--- config.mk ---
export PLATFORM = asap7
export DESIGN_NAME = mc_bus_tx
export DESIGN_NICKNAME = d
export VERILOG_FILES = /design/src/rtl/mc_pkg.sv /design/src/rtl/mc_pkt_fifo.sv /design/src/rtl/mc_bus_tx.sv
export SDC_FILE = /design/constraint.sdc
export NUM_CORES = 1
export LEC_CHECK = 0
export ABC_AREA = 0
export BUFFER_PORTS_ARGS = -buffer_cell BUFx4_ASAP7_75t_R
export CAP_MARGIN = 10
export CORE_AREA = 1.5 1.5 9.7 15.9
export CORNER = BC
export DETAILED_ROUTE_END_ITERATION = 8
export DIE_AREA = 0 0 11.2 17.4
export GPL_TIMING_DRIVEN = 0
export PLACE_DENSITY_LB_ADDON = 0.05
export SYNTH_ARGS = -nofsm -noshare
export SYNTH_HDL_FRONTEND = slang
export SYNTH_SLANG_ARGS = --single-unit
--- constraint.sdc ---
# times in ps, capacitances in fF
create_clock -name clk -period 680 [get_ports clk]
set_input_delay 68 -clock clk [delete_from_list [all_inputs] [get_ports clk]]
set_output_delay 68 -clock clk [all_outputs]
set_load 1 [all_outputs]
--- src/rtl/mc_pkg.sv ---
// Shared types for the multicast bus transmitter: packet layout, FSM states, drop counter width.
// mc_pkt_t is the default-width packet; parameterised instances build the same layout locally.
package mc_pkg;

    localparam int DROP_CNT_W    = 16;
    localparam int MC_DEF_DATA_W = 16;
    localparam int MC_DEF_ID_W   = 2;

    typedef enum logic {
        IDLE = 1'b0,
        SEND = 1'b1
    } mc_tx_state_e;

    typedef struct packed {
        logic [MC_DEF_ID_W-1:0]   tag;
        logic [MC_DEF_DATA_W-1:0] data;
    } mc_pkt_t;

    function automatic logic [DROP_CNT_W-1:0] sat_inc(input logic [DROP_CNT_W-1:0] v);
        return (&v) ? v : v + DROP_CNT_W'(1);
    endfunction

endpackage

--- src/rtl/mc_pkt_fifo.sv ---
// Synchronous packet FIFO, zero-latency read of the head entry, full/empty flags.
// A push while full is accepted only together with a pop (the popped slot is reused).
module mc_pkt_fifo #(
    parameter int W     = 18,
    parameter int DEPTH = 2
) (
    input  logic         clk,
    input  logic         rst,
    input  logic         push,
    input  logic [W-1:0] wdat,
    input  logic         pop,
    output logic [W-1:0] rdat,
    output logic         full,
    output logic         empty
);
    localparam int AW = (DEPTH > 1) ? $clog2(DEPTH) : 1;

    logic [W-1:0] mem [DEPTH];
    logic [AW:0]  wptr;
    logic [AW:0]  rptr;
    logic         do_push;
    logic         do_pop;

    assign empty   = (wptr == rptr);
    assign full    = (wptr[AW] != rptr[AW]) && (wptr[AW-1:0] == rptr[AW-1:0]);
    assign do_pop  = pop && !empty;
    assign do_push = push && (!full || do_pop);
    assign rdat    = mem[rptr[AW-1:0]];

    always_ff @(posedge clk) begin
        if (rst) begin
            wptr <= '0;
            rptr <= '0;
        end else begin
            if (do_push) begin
                mem[wptr[AW-1:0]] <= wdat;
                wptr              <= wptr + 1'b1;
            end
            if (do_pop) begin
                rptr <= rptr + 1'b1;
            end
        end
    end

endmodule

--- src/rtl/mc_bus_tx.sv ---
// Multicast X-bus transmitter: delivers each buffered packet to every caster whose ID equals its tag.
// Load one cycle after the FIFO write; a packet retires once every matched caster has taken it.
module mc_bus_tx
    import mc_pkg::*;
#(
    parameter int DATA_WIDTH = 16,
    parameter int NUM_COL    = 4,
    parameter int ID_W       = (NUM_COL > 1) ? $clog2(NUM_COL) : 1,
    parameter int FIFO_DEPTH = 2,
    parameter int COL_W      = (NUM_COL > 1) ? $clog2(NUM_COL) : 1
) (
    input  logic                    clk,
    input  logic                    rst,
    input  logic                    cfg_we,
    input  logic [COL_W-1:0]        cfg_col,
    input  logic [ID_W-1:0]         cfg_id,
    input  logic                    in_valid,
    output logic                    in_ready,
    input  logic [ID_W-1:0]         in_tag,
    input  logic [DATA_WIDTH-1:0]   in_data,
    output logic [DATA_WIDTH-1:0]   bus_data,
    output logic [ID_W-1:0]         bus_tag,
    output logic [NUM_COL*ID_W-1:0] caster_id,
    output logic [NUM_COL-1:0]      caster_en,
    input  logic [NUM_COL-1:0]      caster_ready,
    output logic                    busy,
    output logic [DROP_CNT_W-1:0]   drop_cnt
);
    localparam int PKT_W = ID_W + DATA_WIDTH;

    mc_tx_state_e                 state;
    logic [NUM_COL-1:0][ID_W-1:0] id_tbl;
    logic [NUM_COL-1:0]           match;
    logic [NUM_COL-1:0]           done_mask;
    logic [NUM_COL-1:0]           head_match;
    logic [NUM_COL-1:0]           xfer;
    logic [PKT_W-1:0]             head;
    logic [ID_W-1:0]              head_tag;
    logic [DATA_WIDTH-1:0]        head_data;
    logic                         fifo_full;
    logic                         fifo_empty;
    logic                         push;
    logic                         all_done;
    logic                         load;
    logic                         cfg_hit;

    assign in_ready = !fifo_full && !rst;
    assign push     = in_valid && in_ready;

    mc_pkt_fifo #(
        .W     (PKT_W),
        .DEPTH (FIFO_DEPTH)
    ) u_fifo (
        .clk   (clk),
        .rst   (rst),
        .push  (push),
        .wdat  ({in_tag, in_data}),
        .pop   (load),
        .rdat  (head),
        .full  (fifo_full),
        .empty (fifo_empty)
    );

    assign head_tag  = head[PKT_W-1 -: ID_W];
    assign head_data = head[DATA_WIDTH-1:0];

    always_comb begin
        head_match = '0;
        for (int c = 0; c < NUM_COL; c++) begin
            head_match[c] = (id_tbl[c] == head_tag);
        end
    end

    // Enables decode purely from registered state, so they never glitch on caster_ready.
    assign caster_en = (state == SEND) ? (match & ~done_mask) : '0;
    assign xfer      = caster_en & caster_ready;
    assign all_done  = (state == SEND) && (&(done_mask | xfer));
    assign load      = !fifo_empty && ((state == IDLE) || all_done);
    assign busy      = (state == SEND) || !fifo_empty;
    assign caster_id = id_tbl;
    assign cfg_hit   = cfg_we && (32'(cfg_col) < 32'(NUM_COL));

    always_ff @(posedge clk) begin
        if (rst) begin
            state     <= IDLE;
            match     <= '0;
            done_mask <= '0;
            bus_data  <= '0;
            bus_tag   <= '0;
            drop_cnt  <= '0;
            for (int c = 0; c < NUM_COL; c++) begin
                id_tbl[c] <= ID_W'(c);
            end
        end else begin
            if (cfg_hit) begin
                id_tbl[cfg_col] <= cfg_id;
            end
            if (state == SEND) begin
                done_mask <= done_mask | xfer;
            end
            if (load) begin
                // A packet nobody listens to is consumed here without touching the bus.
                if (head_match == '0) begin
                    drop_cnt <= sat_inc(drop_cnt);
                    state    <= IDLE;
                end else begin
                    bus_data  <= head_data;
                    bus_tag   <= head_tag;
                    match     <= head_match;
                    done_mask <= ~head_match;
                    state     <= SEND;
                end
            end else if (all_done) begin
                state <= IDLE;
            end
        end
    end

endmodule

== After elaboration in Yosys (flattened, before gate mapping) ==
Memories as Yosys holds them, arrays and structs flattened. A register that Yosys moved wholly into a read port is not among the register bits.
Cells that the tools add are included.
Storage, ports and cells
  register bits: 55
  input bits: 30
  memories: 1
  memory bits (writable): 36
  word-level logic and storage cells: 68
  output and inout bits: 48
Memories
  u_fifo.mem: words 2, width 18, read ports 1, clocked after memory_dff 1, write ports 1, RTL line mc_pkt_fifo.sv:18  | logic [W-1:0] mem [DEPTH];
Cells by class
  $lt $le $gt $ge: 2
  mux-type cells: 15
  $add $sub $neg: 3
  bitwise gates (word level): 8
  eq/ne operators: 7
  reduce and logical (&&, ||, !) cells: 20
Operator list (number)
  adder 16 x 1 -> 16 bit (second input constant): 1
  two-way mux 4 bit: 4
  AND reduction 16 bit: 1
  == test 2 bit: 5
  AND 4 bit: 2
  bitwise mux 8 bit: 1
  logical AND 1 bit: 8
  two-way mux 1 bit: 8
  NOT 4 bit: 2
  adder 2 x 1 -> 2 bit (second input constant): 2
  demux 2 bit (select 2 bit): 1
  zero test 4 bit: 1
  OR 4 bit: 1
  AND reduction 4 bit: 1
  zero test 1 bit: 3
  logical OR 1 bit: 3
  < comparator 2 x 3 -> 1 bit (second input constant): 1
  NOT 1 bit: 3
  AND reduction 3 bit: 1
  >= comparator 2 x 1 -> 1 bit (second input constant): 1
  two-way mux 2 bit: 1
  AND reduction 2 bit: 1
  nonzero test 2 bit: 1
  == test 1 bit: 1
  != test 1 bit: 1

== Longest topological paths before layout ==
Gate-level depths: netlist of the first run.
  depth after elaboration: 15
  mapped depth: 11

== Cells and area by module ==
Synthesis of the first run repeated with hierarchy kept, for this count alone.
Second synthesis, totals
  cells, all modules: 521
  area total of the unflattened synthesis: 66.179 um2
Modules (own cells, without submodules)
  mc_bus_tx: cells each 301, area an instance 37.558 um2, times used 1
  mc_pkt_fifo: cells each 220, area an instance 28.621 um2, times used 1

== Least setup slack after synthesis of the first run ==
OpenSTA, ideal clock, no wires.
  path kind: reg-to-reg
  start point: register drop_cnt[1]
  end point: register drop_cnt[8]
  arrival: 232.8 ps
  path buffers: 2
  library setup time: 15.2 ps
  data required time: 664.8 ps
  clock period less this slack: 248.0 ps
  setup slack: 432.0 ps
  cell stages (with the launch flop): 10
  cells stage by stage: DFFHQNx1 > OR5x1 > OR3x2 > OR4x1 > OR2x2 > AND4x1 > BUFx6f > BUFx12f > NAND2x1 > AND3x2
Between the ends
  cells in the longest elaborated chain, start to end: 3
  elaborated cells between the ends (all ways): 4
  classes of those cells: 1 x add/sub; 1 x bitwise; 2 x reduce/logical
RTL lines
  start: declaration: RTL line mc_bus_tx.sv:27  | output logic [DROP_CNT_W-1:0] drop_cnt
  start signal: assignment: RTL line mc_bus_tx.sv:104  | drop_cnt <= sat_inc(drop_cnt);
  parallel branches: the longest is 3 deep, another holds adder 16 x 1 -> 16 bit
Several ways; the timed one is not identified.
A chain may end at the register's enable or synchronous reset.

== Worst setup path in the final report of the first run ==
  start point: register drop_cnt[1]
  end point: register drop_cnt[11]
The elaborated chain is that of the path after synthesis.

==> results of run 1 <==
[layout by cell type, fill, tap and decap left out, drive strengths merged]
master	instances
BUF	116
NAND2	40
AOI21	5
NOR3	2
XNOR2	12
OR2	6
OA21	25
DFFHQN	92
NAND3	4
OR4	3
OA211	26
OR3	9
INV	78
AO22	2
AO21	61
AOI22	2
AND4	3
AND2	9
OR5	1
NOR2	69
AND3	16
[layer usage]
layer | part of all wire [%] | global-route usage [%] | wire length, um
M2 | 35 | 14.3 | 412
M3 | 56 | 18.3 | 663
M4 | 5.5 | 2.37 | 65
M5 | 3.1 | 2.18 | 36
M6 | 0 | 0 | 0
M7 | 0 | 0 | 0
[cell families (layout without fill, tap and decap cells)]
| family | after synthesis | after routing | synth area share, % |
|---|---|---|---|
| simple gates | 162 | 162 | 24.1 |
| compound gates | 121 | 121 | 19.5 |
| buf+inv | 102 | 194 | 10.0 |
| flops | 92 | 92 | 43.3 |
| xor+xnor | 12 | 12 | 3.10 |
[per-stage QoR]
stage               worst slack, ps  cells  hold slack (ps)  instance area, sq um
detailed placement              403    670             39.5                  72.9
floorplan                       432    489             37.5                  62.0
finish                          418    685             35.7                  75.2
CTS                             420    685             34.6                  75.2
global placement                404    670             38.3                  72.9
global route                    413    685             33.1                  75.2
[cell type report]
cell class	count	area (sq um)	area share (%)
Tap cell	104	3.03	4.03
Sequential cell	92	26.8	35.7
Buffer	27	2.90	3.86
Clock inverter	3	0.262	0.349
Clock buffer	12	2.03	2.70
Multi-Input combinational cell	295	29.0	38.5
Inverter	75	3.31	4.40
Timing Repair Buffer	77	7.86	10.5
[path summary, 6_finish.rpt]
kind | end | slack [ps]
setup / recovery | drop_cnt[11] | 418
hold / removal | u_fifo.mem[0][14] | 36
setup reg to reg | drop_cnt[11] | 418
hold reg to reg | drop_cnt[15] | 40
[state kept, by name, indices dropped and copies added, names as in the netlist, 2 cells and up, named ones only]
signal       flops
u_fifo.mem      36
bus_data        16
drop_cnt        16
caster_id        8
done_mask        4
match            4
bus_tag          2
u_fifo.rptr      2
u_fifo.wptr      2
[worst max-delay path: stages, from the launching register on]
cell and delay (ps):
DFFHQNx1 45, OR5x1 43, OR3x2 35, OR4x1 31, OR2x2 18, AND4x1 15, BUFx6f 16, BUFx12f 17
NAND2x1 10, AND3x2 20
[where the power goes]
part	internal, W	switching [W]
Sequential	0.000323	0.0000486
Clock	0.0000835	0.0000721
Combinational	0.000224	0.000181
==> impl_metrics.csv, run 1 <==
group,metric,value,unit
run_status,status,"finished clean",
yosys,netlist_top_cells_area,"DFFHQNx1 43%, NOR2x1 9.7%, AO21x1 8.3%",
final_layout,nNetsFinal,607,
drt,ant_nets,0,
worst_setup_path,worst_setup_path_start_kind,"flop",
global_route,grt_pass1_wl,1.96,mm
cts,cts_sinks,92,
global_route,grt_pass1_vias,4263,
final_layout,syn2layout_area_growth,21.3,%
global_route,grt_overflow,0,
worst_setup_path,crit_arrival,302,ps
yosys,mappedNetlistArea,62.0,sq um
worst_setup_path,critical_path_class,"reg2reg",
timing,worst-slew-pin-transition,47.8,ps
worst_setup_path,startpoint,"drop_cnt[1]",
yosys,synth_warnings,1,
hold_path,holdPathStages,2,
worst_setup_path,required,720,ps
yosys,syn_inst,489,
final_layout,antenna_cells,0,
drt,first_pass_iters,3,
timing,fin_skew,3.88,ps
yosys,yosysSeqAreaShare,43.3,%
timing,min_period,262,ps
cts,insertion_delay,49,ps
cts,cts_buffers,9,
timing,tns,0,ps
worst_setup_path,crit_fanout,10,
timing,drv_slew,0,
cts,clock_path_buffers,2,
placement,portBuffers,77,
timing,fmax,3820,MHz
yosys,yosysMostFrequentCell,"DFFHQNx1",
hold_path,min_from,"in_data[14]",
floorplan,rows,52,
floorplan,core-area,114,sq um
timing,relSlewSlack,85.1,%
drt,drt_iter0_drc,60,
drt,finalWirelength,1.18,mm
power_and_ir_drop,powerDensity,12400,nW/um^2
yosys,avgSynthCellArea,0.127,sq um
power_and_ir_drop,peakVddDrop,0.00337,V
yosys,synth_seq_cells,92,
timing,setup_violations,0,
yosys,yosysTopAreaCell,"DFFHQNx1",
hold_path,hp-class,"in2reg",
yosys,synthArstFlopShare,0,%
floorplan,initial_core_util,54.2,%
floorplan,dieArea,195,sq um
cts,clk_pin_slew,23,ps
cts,cts_tree,"built",
yosys,synth_top_flop_cell,"DFFHQNx1",
floorplan,dieWidth,11.2,um
drt,routedWlPerCell,1.72,um
cts,ctsHoldBuffers,0,
floorplan,die_h,17.4,um
yosys,synthTopCellsByCount,"92 x DFFHQNx1, 74 x INVx1, 69 x NOR2x1",
floorplan,pin_count,78,
timing,fin_crit_sh,38.5,%
worst_setup_path,reg2regPathDepth,9,
final_layout,postLayoutCoreUtil,65.7,%
placement,dp_hpwl,915,um
cts,cts_setup_buffers,0,
yosys,mappedNetlistNets,519,
cts,htreeDepth,3,
yosys,synth_top_area_share,43.3,%
drt,via_count,4133,
timing,rsz0062_at_grt,"false",
worst_setup_path,rr_startpoint,"drop_cnt[1]",
drt,drc,0,
final_layout,drive_gt1_share,36.5,%
cts,clock_tree.root_cell,"BUFx4",
worst_setup_path,crit_path_end_kind,"flop",
yosys,synth_cell_types,30,
job,cap_violations,0,
timing,hold_viol,0,
power_and_ir_drop,finalPower,0.000933,W
global_route,grt_max_degree,16,
power_and_ir_drop,leakagePower,48.9,nW
final_layout,fillers,658,
cts,ctsResizeCount,0,
placement,place.gp.congestion,0.543,
drt,drt-vias-per-instance,6.03,
global_route,grt_util_all_layers,7.76,%
No activity file was read; power rests on OpenSTA's default activity.
==> run 2, diff against run 1 <==
==> constraint.sdc (replaced) <==
# times in ps, capacitances in fF
create_clock -name clk -period 270 [get_ports clk]
set_input_delay 27 -clock clk [delete_from_list [all_inputs] [get_ports clk]]
set_output_delay 27 -clock clk [all_outputs]
set_load 1 [all_outputs]
==> impl_metrics.csv, run 2 (same netlist as run 1, synthesis figures left out) <==
group,metric,value,unit
cts,clock_tree.root_cell,"BUFx4",
timing,relSlewSlack,85.0,%
final_layout,largest_reg_flops,36,
final_layout,mostFrequentLayoutCells,"92 x DFFHQNx1, 86 x BUFx4, 74 x INVx1",
global_route,grt_util_all_layers,7.84,%
drt,drt_iter0_drc,68,
cts,htreeDepth,3,
timing,setup_violations,0,
drt,m4_length,62,um
floorplan,rows,52,
timing,fmax,3820,MHz
worst_setup_path,reg2reg_to,"drop_cnt[11]",
drt,via_count,4223,
worst_setup_path,worst_setup_path_start_kind,"flop",
final_layout,drive_gt1_share,38.4,%
placement,placed_area,72.9,sq um
final_layout,fin_area,76.5,sq um
global_route,grt_pass1_vias,4358,
power_and_ir_drop,powerDensity,30800,nW/um^2
floorplan,dieWidth,11.2,um
final_layout,final_common_cell,"DFFHQNx1",
hold_path,hp-class,"in2reg",
timing,fin_crit_sh,96.9,%
floorplan,initial_core_util,54.2,%
hold_path,min_from,"cfg_id[0]",
worst_setup_path,rr_startpoint,"drop_cnt[1]",
timing,worst-slew-pin-transition,48.0,ps
timing,min_period,262,ps
global_route,grt_max_degree,16,
final_layout,nNetsFinal,625,
worst_setup_path,crit_fanout,10,
cts,cts_tree,"built",
timing,fin_skew,3.83,ps
timing,tns,0,ps
floorplan,die_h,17.4,um
worst_setup_path,critical_path_class,"reg2reg",
final_layout,instances_no_fill,703,
worst_setup_path,r2r_slack,8,ps
worst_setup_path,crit_path_end_kind,"flop",
power_and_ir_drop,peakVddDrop,0.00841,V
worst_setup_path,required,310,ps
power_and_ir_drop,leakagePower,49.7,nW
drt,ant_nets,0,
floorplan,pin_count,78,
cts,cts_setup_buffers,0,
placement,dp_cells,670,
cts,clk_pin_slew,21,ps
floorplan,core-area,114,sq um
worst_setup_path,reg2regPathDepth,9,
worst_setup_path,startpoint,"drop_cnt[1]",
cts,cts_buffers,9,
placement,portBuffers,77,
drt,routedWlPerCell,1.69,um
drt,first_pass_iters,2,
drt,drc,0,
timing,timing.final.ws_setup,8.33,ps
worst_setup_path,crit_arrival,302,ps
cts,ctsResizeCount,0,
global_route,grt_overflow,0,
cts,cts_sinks,92,
drt,drt-m2-wl,419,um
floorplan,dieArea,195,sq um
final_layout,syn2layout_area_growth,23.4,%
timing,drv_slew,0,
global_route,grt_pass1_wl,1.98,mm
cts,clock_path_buffers,2,
cts,insertion_delay,49,ps
worst_setup_path,crit_end,"drop_cnt[11]",
timing,rsz0062_at_grt,"false",
final_layout,postLayoutCoreUtil,66.8,%
drt,drt-vias-per-instance,6.01,
run_status,status,"finished clean",
cts,ctsHoldBuffers,18,
timing,hold_viol,0,
placement,place.gp.congestion,0.543,
placement,dp_hpwl,915,um
placement,pre_cts_ws,7.21,ps
drt,wl_m3,672,um
drt,finalWirelength,1.19,mm
final_layout,fillers,655,
job,cap_violations,0,
final_layout,antenna_cells,0,
## run 2: layout make-up
type                            count  area [sq um]  area share [%]
Multi-Input combinational cell    295          29.0            37.9
Sequential cell                    92          26.8            35.1
Timing Repair Buffer               95          9.17            12.0
Inverter                           75          3.31            4.33
Tap cell                          104          3.03            3.96
Buffer                             27          2.90            3.79
Clock buffer                       12          2.03            2.65
Clock inverter                      3         0.262           0.343
## run 2: routing by layer
layer  global-route usage [%]  up-vias  part of all wire (%)
M7                          0        -                     0
M4                       2.30       46                   5.2
M5                       2.18        0                   2.8
M6                          0        0                     0
M2                       14.6     2231                    35
M3                       18.4      170                    57
M1                          -     1776                     -
## run 2: worst min-delay path by stage
stage	to	slack [ps]	depth (start not counted)
after floorplan	u_fifo.mem[1][15]	31	1
after global placement	drop_cnt[15]	38	1
after detailed placement	drop_cnt[15]	40	1
after CTS	caster_id[0]	4	2
after global routing	caster_id[0]	2	2
final	caster_id[0]	5	2
## run 2: report_power, final
group | total [W] | switching (W) | internal (W)
registers | 0.000936 | 0.000123 | 0.000813
clock network | 0.000393 | 0.000183 | 0.000210
logic | 0.00103 | 0.000458 | 0.000569
total | 0.00236 | 0.000763 | 0.00159
## run 2: through the flow
| step | hold slack, ps | total power, W |
|---|---|---|
| floorplan | 30.6 | 0.00178 |
| global placement | 38.3 | 0.00197 |
| detailed placement | 39.5 | 0.00198 |
| CTS | 3.89 | 0.00237 |
| global route | 2.14 | 0.00243 |
| finish | 5.00 | 0.00236 |
## run 2: critical path, stage by stage, from the launching register on
cell and delay (ps):
DFFHQNx1 45, OR5x1 43, OR3x2 35, OR4x1 31
OR2x2 18, AND4x1 14, BUFx6f 16, BUFx12f 17
NAND2x1 10, AND3x2 20
==> run 3, diff against run 2 <==
--- a/config.mk
+++ b/config.mk
@@ -12,7 +12,6 @@
 export CORNER = BC
 export DETAILED_ROUTE_END_ITERATION = 8
 export DIE_AREA = 0 0 11.2 17.4
-export GPL_TIMING_DRIVEN = 0
 export PLACE_DENSITY_LB_ADDON = 0.05
 export SYNTH_ARGS = -nofsm -noshare
 export SYNTH_HDL_FRONTEND = slang
==> impl_metrics.csv, run 3 (same netlist as run 1, synthesis figures left out) <==
group,metric,value,unit
run_status,status,"finished clean",
cts,clock_path_buffers,2,
final_layout,nNetsFinal,608,
worst_setup_path,cp_cell_sequence,"OR5x1 -> OR3x2 -> OR4x1 -> OR2x2 -> AND4x1 -> BUFx6f -> NAND2x1 -> AND3x2",
global_route,grt_util_all_layers,6.96,%
worst_setup_path,rr_startpoint,"drop_cnt[1]",
timing,min_period,258,ps
worst_setup_path,critPathBufInv,1,
final_layout,drive_gt1_share,36.7,%
placement,portBuffers,77,
floorplan,initial_core_util,54.2,%
power_and_ir_drop,comb_power_share,41.9,%
placement,dp_cells,653,
cts,ctsResizeCount,0,
power_and_ir_drop,internal_power,0.00146,W
global_route,grt_max_degree,37,
drt,drt-vias-per-instance,5.94,
worst_setup_path,critPathTopFamily,"simple AND/OR/NAND/NOR gates",
final_layout,largest_reg_flops,36,
floorplan,dieWidth,11.2,um
placement,dp_hpwl,800,um
cts,cts_sinks,92,
drt,wl_m3,563,um
floorplan,dieArea,195,sq um
drt,drt-m2-wl,394,um
floorplan,pin_count,78,
hold_path,hp-class,"in2reg",
cts,cts_buffers,9,
power_and_ir_drop,finalPower,0.00220,W
timing,relSlewSlack,71.0,%
drt,routedWlPerCell,1.56,um
final_layout,fillers,652,
worst_setup_path,crit_fanout,26,
power_and_ir_drop,switching_share,33.7,%
cts,insertion_delay,49,ps
floorplan,die_h,17.4,um
power_and_ir_drop,clockPowerShare,15.3,%
timing,fin_crit_sh,95.5,%
floorplan,core-area,114,sq um
global_route,grt_pass1_vias,4071,
final_layout,antenna_cells,0,
worst_setup_path,critical_path_class,"reg2reg",
drt,ant_nets,0,
floorplan,rows,52,
timing,worst-slew-pin-transition,92.8,ps
worst_setup_path,startpoint,"drop_cnt[1]",
cts,htreeDepth,3,
timing,hold_viol,0,
hold_path,min_from,"rst",
placement,place.gp.congestion,0.546,
final_layout,mostFrequentLayoutCells,"92 x DFFHQNx1, 86 x BUFx4, 74 x INVx1",
job,cap_violations,0,
worst_setup_path,slowest_stage,"DFFHQNx1",
drt,drt_iter0_drc,110,
power_and_ir_drop,p_sw,0.000741,W
drt,via_count,4080,
power_and_ir_drop,seq_power_share,42.8,%
cts,cts_tree,"built",
timing,rsz0062_at_grt,"false",
worst_setup_path,crit_path_end_kind,"flop",
drt,first_pass_iters,3,
drt,finalWirelength,1.07,mm
worst_setup_path,required,313,ps
timing,tns,0,ps
drt,drc,0,
worst_setup_path,crit_arrival,300,ps
final_layout,final_common_cell,"DFFHQNx1",
global_route,grt_overflow,0,
power_and_ir_drop,leakagePower,47.4,nW
timing,fin_skew,3.90,ps
cts,clk_pin_slew,22,ps
worst_setup_path,slowest_delay,45,ps
final_layout,syn2layout_area_growth,20.1,%
worst_setup_path,worst_setup_path_start_kind,"flop",
power_and_ir_drop,powerDensity,29500,nW/um^2
final_layout,instances_no_fill,687,
timing,fmax,3880,MHz
global_route,grt_pass1_wl,1.79,mm
timing,drv_slew,0,
timing,setup_violations,0,
drt,m4_length,65,um
power_and_ir_drop,peakVddDrop,0.00652,V
cts,clock_tree.root_cell,"BUFx4",
run 3: through the flow:
| step | hold WS, ps | worst slack, ps | utilization, % | instance area (sq um) |
|---|---|---|---|---|
| 3_3_place_gp | 38.8 | 15.1 | 62.0 | 71.0 |
| 4_1_cts | 2.19 | 15.5 | 65.0 | 74.4 |
| 2_1_floorplan | 30.6 | 22.0 | - | 62.0 |
| 3_5_place_dp | 39.3 | 12.8 | 62.0 | 71.0 |
| 6_report | 3.04 | 12.1 | 65.0 | 74.4 |
| 5_1_grt | 1.47 | 4.65 | 65.0 | 74.4 |
run 3: final timing paths:
check	endpoint	cells after the start	slack (ps)
min reg2reg	drop_cnt[15]	1	40
min	drop_cnt[15]	2	3
max	drop_cnt[9]	8	12
max reg2reg	drop_cnt[9]	8	12
run 3: power groups by stage:
stage | registers [W] | clock network [W] | logic [W]
after global placement | 0.000965 | 0 | 0.000914
final | 0.000942 | 0.000335 | 0.000921
after detailed placement | 0.000966 | 0 | 0.000920
after CTS | 0.000944 | 0.000338 | 0.000928
after floorplan | 0.000947 | 0 | 0.000833
after global routing | 0.000953 | 0.000355 | 0.000967
run 3: final cells by class:
class | count | area [sq um] | share of cell area, %
Tap cell | 104 | 3.03 | 4.07
Sequential cell | 92 | 26.8 | 36.0
Timing Repair Buffer | 105 | 10.2 | 13.7
Clock buffer | 11 | 1.39 | 1.86
Clock inverter | 5 | 0.700 | 0.940
Multi-Input combinational cell | 295 | 29.0 | 38.9
Inverter | 75 | 3.31 | 4.45
run 3: timing repair:
item	in CTS	in global routing
setup buffers	0	0
hold buffers	18	0
endpoints found under the hold margin	35	0
run 3: layer usage:
layer	up-vias	global-route usage (%)	part of all wire (%)
M1	1743	-	-
M2	2117	13.5	37
M3	167	15.3	53
M4	53	1.81	6.1
M5	0	3.03	4.5
M6	0	0	0
M7	-	0	0
